**config.mk**
```make
export PLATFORM = asap7
export DESIGN_NAME = alu_issue_flat
export DESIGN_NICKNAME = d
export VERILOG_FILES = /design/src/rtl/alu_pkg.sv /design/src/rtl/alu_issue_if.sv /design/src/rtl/alu_regfile.sv /design/src/rtl/alu_issue.sv /design/src/flat_wrapper.sv
export SDC_FILE = /design/constraint.sdc
export NUM_CORES = 2
export LEC_CHECK = 0
export BUFFER_PORTS_ARGS = -buffer_cell BUFx2_ASAP7_75t_R
export CAP_MARGIN = 20
export CORE_UTILIZATION = 30
export CORNER = BC
export CTS_BUF_LIST = BUFx16f_ASAP7_75t_R
export DETAILED_ROUTE_END_ITERATION = 10
export GPL_TIMING_DRIVEN = 0
export SLEW_MARGIN = 20
export SYNTH_ARGS = -nofsm -noshare
export SYNTH_HDL_FRONTEND = slang
export SYNTH_HIERARCHICAL = 1
export SYNTH_MINIMUM_KEEP_SIZE = 0
export SYNTH_SLANG_ARGS = --single-unit
```
**constraint.sdc**
```tcl
# times in ps, capacitances in fF
create_clock -name clk -period 360 [get_ports clk]
set_input_delay 18 -clock clk [delete_from_list [all_inputs] [get_ports clk]]
set_output_delay 18 -clock clk [all_outputs]
set_load 2 [all_outputs]
```
**src/rtl/alu_pkg.sv**
```systemverilog
// Shared definitions for the single-issue ALU sequencer: opcode/funct encodings,
// instruction field positions, FSM state type and the destination-register decoder.
// No ports; imported by alu_issue_if, alu_regfile and alu_issue.
package alu_pkg;

  // Instruction field bit positions (MIPS I encoding)
  localparam int unsigned OpcodeHi = 31;
  localparam int unsigned OpcodeLo = 26;
  localparam int unsigned RsHi     = 25;
  localparam int unsigned RsLo     = 21;
  localparam int unsigned RtHi     = 20;
  localparam int unsigned RtLo     = 16;
  localparam int unsigned RdHi     = 15;
  localparam int unsigned RdLo     = 11;
  localparam int unsigned FunctHi  = 5;
  localparam int unsigned FunctLo  = 0;

  // Opcodes
  localparam logic [5:0] OpRtype = 6'b000000;
  localparam logic [5:0] OpBeq   = 6'b000100;
  localparam logic [5:0] OpBne   = 6'b000101;
  localparam logic [5:0] OpAddi  = 6'b001000;
  localparam logic [5:0] OpAddiu = 6'b001001;
  localparam logic [5:0] OpSlti  = 6'b001010;
  localparam logic [5:0] OpSltiu = 6'b001011;
  localparam logic [5:0] OpAndi  = 6'b001100;
  localparam logic [5:0] OpOri   = 6'b001101;
  localparam logic [5:0] OpXori  = 6'b001110;
  localparam logic [5:0] OpLw    = 6'b100011;
  localparam logic [5:0] OpSw    = 6'b101011;

  // R-type funct codes; the ALU decodes these, the issuer only forwards them
  localparam logic [5:0] FnAdd  = 6'b100000;
  localparam logic [5:0] FnAddu = 6'b100001;
  localparam logic [5:0] FnSub  = 6'b100010;
  localparam logic [5:0] FnSubu = 6'b100011;
  localparam logic [5:0] FnAnd  = 6'b100100;
  localparam logic [5:0] FnOr   = 6'b100101;
  localparam logic [5:0] FnXor  = 6'b100110;
  localparam logic [5:0] FnNor  = 6'b100111;
  localparam logic [5:0] FnSlt  = 6'b101010;
  localparam logic [5:0] FnSltu = 6'b101011;

  typedef enum logic [1:0] {
    StIdle = 2'd0,
    StRead = 2'd1,
    StExec = 2'd2,
    StWb   = 2'd3
  } state_e;

  // Register written by an instruction; 0 means no write-back.
  function automatic logic [4:0] dest_reg(input logic [31:0] instr);
    logic [4:0] rd;
    rd = 5'd0;
    case (instr[OpcodeHi:OpcodeLo])
      OpRtype: rd = instr[RdHi:RdLo];
      OpAddi, OpAddiu, OpSlti, OpSltiu, OpAndi, OpOri, OpXori: rd = instr[RtHi:RtLo];
      default: rd = 5'd0;
    endcase
    return rd;
  endfunction

  function automatic logic is_branch(input logic [31:0] instr);
    return (instr[OpcodeHi:OpcodeLo] == OpBeq) || (instr[OpcodeHi:OpcodeLo] == OpBne);
  endfunction

endpackage

```
**src/rtl/alu_issue_if.sv**
```systemverilog
// Bus between the issuer and its environment: instruction handshake, ALU operand/result
// exchange, retire report and the debug register-file read port.
// master: environment side (drives instruction, ALU result/flags, dbg address).
// slave : issuer side (drives ready, ALU operands, retire report, dbg data).
interface alu_issue_if #(
  parameter int unsigned XLEN = 32
);
  logic            in_valid;
  logic            in_ready;
  logic [31:0]     in_instr;
  logic [31:0]     alu_instr;
  logic [XLEN-1:0] alu_rega;
  logic [XLEN-1:0] alu_regb;
  logic [XLEN-1:0] alu_result;
  logic [2:0]      alu_flags;
  logic            done_valid;
  logic [4:0]      done_rd;
  logic [XLEN-1:0] done_data;
  logic            branch_taken;
  logic [XLEN-1:0] branch_offset;
  logic [2:0]      flags_q;
  logic [4:0]      dbg_addr;
  logic [XLEN-1:0] dbg_data;

  modport master (
    output in_valid, in_instr, alu_result, alu_flags, dbg_addr,
    input  in_ready, alu_instr, alu_rega, alu_regb, done_valid, done_rd, done_data,
           branch_taken, branch_offset, flags_q, dbg_data
  );

  modport slave (
    input  in_valid, in_instr, alu_result, alu_flags, dbg_addr,
    output in_ready, alu_instr, alu_rega, alu_regb, done_valid, done_rd, done_data,
           branch_taken, branch_offset, flags_q, dbg_data
  );
endinterface

```
**src/rtl/alu_regfile.sv**
```systemverilog
// Register file: two operand read ports, one write port and a debug read port.
// All reads are combinational; r0 always reads 0 and writes to it are dropped.
// Ports: clk, rst_n (async clear of every register), ra_addr/ra_data, rb_addr/rb_data,
//        wr_en/wr_addr/wr_data, dbg_addr/dbg_data.
module alu_regfile #(
  parameter int unsigned XLEN = 32,
  parameter int unsigned NREG = 32,
  localparam int unsigned AW  = $clog2(NREG)
) (
  input  logic            clk,
  input  logic            rst_n,
  input  logic [AW-1:0]   ra_addr,
  output logic [XLEN-1:0] ra_data,
  input  logic [AW-1:0]   rb_addr,
  output logic [XLEN-1:0] rb_data,
  input  logic            wr_en,
  input  logic [AW-1:0]   wr_addr,
  input  logic [XLEN-1:0] wr_data,
  input  logic [AW-1:0]   dbg_addr,
  output logic [XLEN-1:0] dbg_data
);

  logic [XLEN-1:0] regs_q [NREG];

  always_ff @(posedge clk or negedge rst_n) begin
    if (!rst_n) begin
      for (int i = 0; i < int'(NREG); i++) begin
        regs_q[i] <= '0;
      end
    end else if (wr_en && (wr_addr != '0)) begin
      regs_q[wr_addr] <= wr_data;
    end
  end

  always_comb begin
    ra_data  = (ra_addr == '0) ? '0 : regs_q[ra_addr];
    rb_data  = (rb_addr == '0) ? '0 : regs_q[rb_addr];
    dbg_data = (dbg_addr == '0) ? '0 : regs_q[dbg_addr];
  end

endmodule

```
**src/rtl/alu_issue.sv**
```systemverilog
// Single-issue ALU sequencer. Accepts one MIPS instruction at a time, reads its rs/rt
// operands, hands them to an external ALU, captures the result and writes it back.
// Sequence: IDLE -(handshake)-> READ -> EXEC -> WB -> IDLE; done_valid pulses in WB and
// the register write lands on the WB->IDLE edge.
// Ports: clk, rst_n (async, active-low; aborts any instruction in flight),
//        bus (alu_issue_if.slave): instruction handshake, ALU operands/result,
//        retire report (done_*, branch_*, flags_q) and the debug read port.
module alu_issue
  import alu_pkg::*;
#(
  parameter int unsigned XLEN = 32,
  parameter int unsigned NREG = 32
) (
  input logic         clk,
  input logic         rst_n,
  alu_issue_if.slave  bus
);

  state_e          state_q;
  logic [31:0]     instr_q;
  logic [XLEN-1:0] rega_q;
  logic [XLEN-1:0] regb_q;
  logic            done_valid_q;
  logic [4:0]      done_rd_q;
  logic [XLEN-1:0] done_data_q;
  logic            taken_q;
  logic [XLEN-1:0] offset_q;
  logic [2:0]      flags_r;

  logic [XLEN-1:0] rs_data;
  logic [XLEN-1:0] rt_data;
  logic            wr_en;

  // Write-back uses the values captured at EXEC->WB, so it commits on the WB->IDLE edge.
  assign wr_en = (state_q == StWb);

  alu_regfile #(
    .XLEN(XLEN),
    .NREG(NREG)
  ) u_regfile (
    .clk     (clk),
    .rst_n   (rst_n),
    .ra_addr (instr_q[RsHi:RsLo]),
    .ra_data (rs_data),
    .rb_addr (instr_q[RtHi:RtLo]),
    .rb_data (rt_data),
    .wr_en   (wr_en),
    .wr_addr (done_rd_q),
    .wr_data (done_data_q),
    .dbg_addr(bus.dbg_addr),
    .dbg_data(bus.dbg_data)
  );

  always_ff @(posedge clk or negedge rst_n) begin
    if (!rst_n) begin
      state_q      <= StIdle;
      instr_q      <= '0;
      rega_q       <= '0;
      regb_q       <= '0;
      done_valid_q <= 1'b0;
      done_rd_q    <= '0;
      done_data_q  <= '0;
      taken_q      <= 1'b0;
      offset_q     <= '0;
      flags_r      <= '0;
    end else begin
      case (state_q)
        StIdle: begin
          if (bus.in_valid) begin
            instr_q <= bus.in_instr;
            state_q <= StRead;
          end
        end
        StRead: begin
          rega_q  <= rs_data;
          regb_q  <= rt_data;
          state_q <= StExec;
        end
        StExec: begin
          done_valid_q <= 1'b1;
          done_rd_q    <= dest_reg(instr_q);
          done_data_q  <= bus.alu_result;
          offset_q     <= bus.alu_result;
          flags_r      <= bus.alu_flags;
          taken_q      <= is_branch(instr_q) & bus.alu_flags[0];
          state_q      <= StWb;
        end
        StWb: begin
          done_valid_q <= 1'b0;
          taken_q      <= 1'b0;
          state_q      <= StIdle;
        end
        default: state_q <= StIdle;
      endcase
    end
  end

  always_comb begin
    bus.in_ready      = (state_q == StIdle);
    bus.alu_instr     = instr_q;
    bus.alu_rega      = rega_q;
    bus.alu_regb      = regb_q;
    bus.done_valid    = done_valid_q;
    bus.done_rd       = done_rd_q;
    bus.done_data     = done_data_q;
    bus.branch_taken  = taken_q;
    bus.branch_offset = offset_q;
    bus.flags_q       = flags_r;
  end

endmodule

```
**src/flat_wrapper.sv**
```systemverilog
// flat-port wrapper written by rule: the top's interface ports become plain ports
module alu_issue_flat import alu_pkg::*;
#(
  parameter int unsigned XLEN = 32,
  parameter int unsigned NREG = 32
)
  (clk, rst_n, bus_in_valid, bus_in_instr, bus_alu_result, bus_alu_flags, bus_dbg_addr, bus_in_ready, bus_alu_instr, bus_alu_rega, bus_alu_regb, bus_done_valid, bus_done_rd, bus_done_data, bus_branch_taken, bus_branch_offset, bus_flags_q, bus_dbg_data);
  alu_issue_if #(.XLEN(XLEN)) bus_i ();
  input logic clk;
  input logic rst_n;
  input wire logic [$bits(bus_i.in_valid)-1:0] bus_in_valid;
  input wire logic [$bits(bus_i.in_instr)-1:0] bus_in_instr;
  input wire logic [$bits(bus_i.alu_result)-1:0] bus_alu_result;
  input wire logic [$bits(bus_i.alu_flags)-1:0] bus_alu_flags;
  input wire logic [$bits(bus_i.dbg_addr)-1:0] bus_dbg_addr;
  output wire logic [$bits(bus_i.in_ready)-1:0] bus_in_ready;
  output wire logic [$bits(bus_i.alu_instr)-1:0] bus_alu_instr;
  output wire logic [$bits(bus_i.alu_rega)-1:0] bus_alu_rega;
  output wire logic [$bits(bus_i.alu_regb)-1:0] bus_alu_regb;
  output wire logic [$bits(bus_i.done_valid)-1:0] bus_done_valid;
  output wire logic [$bits(bus_i.done_rd)-1:0] bus_done_rd;
  output wire logic [$bits(bus_i.done_data)-1:0] bus_done_data;
  output wire logic [$bits(bus_i.branch_taken)-1:0] bus_branch_taken;
  output wire logic [$bits(bus_i.branch_offset)-1:0] bus_branch_offset;
  output wire logic [$bits(bus_i.flags_q)-1:0] bus_flags_q;
  output wire logic [$bits(bus_i.dbg_data)-1:0] bus_dbg_data;
  assign bus_i.in_valid = bus_in_valid;
  assign bus_i.in_instr = bus_in_instr;
  assign bus_i.alu_result = bus_alu_result;
  assign bus_i.alu_flags = bus_alu_flags;
  assign bus_i.dbg_addr = bus_dbg_addr;
  assign bus_in_ready = bus_i.in_ready;
  assign bus_alu_instr = bus_i.alu_instr;
  assign bus_alu_rega = bus_i.alu_rega;
  assign bus_alu_regb = bus_i.alu_regb;
  assign bus_done_valid = bus_i.done_valid;
  assign bus_done_rd = bus_i.done_rd;
  assign bus_done_data = bus_i.done_data;
  assign bus_branch_taken = bus_i.branch_taken;
  assign bus_branch_offset = bus_i.branch_offset;
  assign bus_flags_q = bus_i.flags_q;
  assign bus_dbg_data = bus_i.dbg_data;
  alu_issue #(.XLEN(XLEN), .NREG(NREG)) u_core (.clk(clk), .rst_n(rst_n), .bus(bus_i));
endmodule
```
==> metrics.cfg <==
[setup_path]
crit_fanout = 10
critPathMaxStageDelay_ps = 50
timing.critical_path.depth = 9
crit_path_frequent_cell = BUFx2
cp_top_family = compound AO/OA/AOI/OAI gates
cp-start-kind = flip-flop
worstPathArrival_ps = 463
worst_setup_path_end_kind = flip-flop
r2r_start = u_core/bus.alu_instr[18]
worstRegToRegCells = 9
worst_path_max_delay_cell = DFFASRHQNx1
path_cells = INVx2, BUFx2, AND2x4, BUFx2, AOI221x1, AO221x1, OA31x2, AND3x1, AO21x1
path_buf_inv = 3
worstPathRequired_ps = 441
critPathKind = reg2reg
crit_start = u_core/bus.alu_instr[18]

[clocking]
clock-sinks = 1132
cts_htree_levels = 3
cts_buffers = 70
cts_tree = done
path_clk_slew_ps = 14
cts_buffer_depth = 4
clock_latency_ps = 93
root_buffer = BUFx16f

[synthesis]
synth_xor_xnor_area_share_pct = 0
synth_simple_gate_area_share_pct = 24.4
synth.avg_cell_area_sq_um = 0.127
synth_ff_type = DFFASRHQNx1
synthCells = 9161
synth.cell_area_sq_mm = 0.00117
async_flop_share_pct = 100
synth_warnings = 34
yosysSeqAreaShare_pct = 36.8
synth_top_area_share_pct = 36.8
synth-compound-area-share_pct = 29.6
synth_top_cell_by_area = DFFASRHQNx1
synth_adder_area_share_pct = 0
synth_comb_area_leader = compound AO/OA/AOI/OAI gates
synthTopCellsByArea = DFFASRHQNx1 (37%), OA211x2 (11%), AO21x1 (10%)
ys_seq_elements = 1132
synth_cell_types = 37

[sta]
tightest_slew_ps = 369
timing.fmax_ghz = 2.61
finClkSkew_ps = 12.5
min_period_ps = 383
fin_ws_ps = -22.8
grt_setup_unrepaired = false
hold_viol = 0
post-route-period-util_pct = 106
finalSetupViolations = 37
slew_viol_final = 48
slew_headroom_pct = -15.3

[hold_path]
hold_class = in2async

[power_and_ir_drop]
power.total_uw = 35300
p_per_area_mw_per_mm2 = 26600
peakVddDrop_mv = 11.3
power.leakage_uw = 0.714

[status]
status = finished, violations left
violations = slew limit, setup timing

[global_routing]
track_usage_pct = 17.9
gr-total-overflow = 0
grt_max_degree = 104
grt_pass1_vias = 90105
grt_pass1_wl_mm = 81.1

[final_layout]
antenna_cells = 0
final_cell_mix = BUFx2 (1582), AO21x1 (1330), NAND2x1 (1261), DFFASRHQNx1 (1132), TIEHIx1 (1132)
final_common_cell = BUFx2
finalNetCount = 11225
syn_to_final_growth_pct = 13.7
drive_gt1_share_pct = 33.0
utilization_pct = 34.3

[floorplan]
die_x_um = 64.4
io_pins = 278
start_util_pct = 30.2
core_sq_mm = 0.00387
rows = 230
die_area_sq_mm = 0.00414
die_h_um = 64.4

[routing]
drtIter0Drc = 4989
drc = 0
vias_per_cell = 10.2
drt.antenna.violating_nets = 0
detail_route.first_pass.iterations = 9
wl_per_cell_um = 5.50
routed_wl_mm = 65.4
vias = 121737

[placed_design]
port_buffers = 276
routabilityCongestion = 0.820
dpl.hpwl_mm = 49.4

[job]
maxCapViolCount = 0

routing by layer:
metal	vias to the layer above	wire (um)	track usage, %
M1	34595	-	-
M2	64857	17400	34.9
M3	17642	25700	30.3
M4	3834	15400	15.2
M5	761	5820	8.90
M6	48	1030	0.768
M7	-	46	0.0638
registers in the layout, summed over array words and instances, names as in the netlist:
register and cells:
u_core/bus.alu_instr 32, u_core/bus.alu_rega 32, u_core/bus.alu_regb 32, u_core/bus.branch_offset 32
u_core/bus.branch_taken 1, u_core/bus.done_rd 5, u_core/bus.done_valid 1, u_core/bus.flags_q 3
u_core/state_q 2, u_core/u_regfile/regs_q 992
through the flow:
| stage | hold WS [ps] | worst slack [ps] | instances | TNS [ps] | cell area, sq um |
|---|---|---|---|---|---|
| final | 6.21 | -22.8 | 11889 | -261 | 1330 |
| after global routing | 7.45 | 1.10 | 11889 | 0 | 1330 |
| after CTS | 0.377 | 0.111 | 11884 | 0 | 1330 |
| after detailed placement | 33.1 | -3.15 | 11272 | -6.83 | 1260 |
| after global placement | 32.9 | -1450 | 11259 | -1381860 | 1260 |
| after floorplan | 1.10 | 104 | 10291 | 0 | 1220 |
worst reg2reg max path, stage delays in order, from the launching register on:
cell	delay, ps
DFFASRHQNx1	50
INVx2	27
BUFx2	46
AND2x4	38
BUFx2	50
AOI221x1	55
AO221x1	36
OA31x2	32
AND3x1	22
AO21x1	16
report_power, final:
part           switching (uW)  internal (uW)  total (uW)  leakage (uW)
Combinational           13400           9330       22800         0.569
Clock                    1970           1880        3840        0.0260
Sequential               2330           6340        8670         0.119
cell type report:
type | count | area (sq um)
Clock inverter | 48 | 5.10
Multi-Input combinational cell | 6330 | 630
Clock buffer | 71 | 22.8
Fill cell | 18816 | 2540
Inverter | 694 | 30.5
Timing Repair Buffer | 788 | 61.9
Sequential cell | 1132 | 429
Tap cell | 692 | 20.2
Tie cell | 1132 | 49.5
Buffer | 1002 | 77.9
Yosys cell counts, types with 3 or more instances:
library cell	number
AO21x1	1330
NAND2x1	1261
DFFASRHQNx1	1132
OA211x2	1111
BUFx2	828
NOR2x1	826
INVx1	685
AND3x1	418
OR3x1	414
AND2x2	286
AO221x1	154
OA21x2	150
BUFx3	146
AOI221x1	110
OA31x2	88
OA33x2	65
AO21x2	28
BUFx6f	16
OAI21x1	16
AO31x2	13
AND4x1	12
OA22x2	12
OR2x2	12
AND5x1	8
BUFx4f	8
INVx2	8
BUFx12f	5
AND2x4	3
AOI21x1	3
NOR2x2	3
cells by family (layout without fill, tap and decap cells):
| family | Yosys count | count (layout) |
|---|---|---|
| and+or+nand+nor | 3247 | 3247 |
| buffers and inverters | 1697 | 2603 |
| AOI/OAI and AO/OA | 3083 | 3083 |
| DFF | 1132 | 1132 |
| other | 2 | 1132 |
worst paths after layout:
kind	endpoint	slack [ps]
max	u_core/bus.alu_regb[29]	-23
min	u_core/u_regfile/regs_q[919]	6
max reg2reg	u_core/bus.alu_regb[29]	-23
min reg2reg	u_core/bus.done_valid	40
max in group asynchronous	u_core/u_regfile/regs_q[35]	16
min in group clk	u_core/bus.branch_offset[7]	23
repair_timing:
action,in CTS,in global routing
setup buffers,0,0
resized for setup,11,10
hold endpoints to repair,358,50
pin swaps,2,0
hold buffers,493,3
cloned,0,3
endpoints found under the setup margin,18,174
Power figures use the tool's default switching activity.
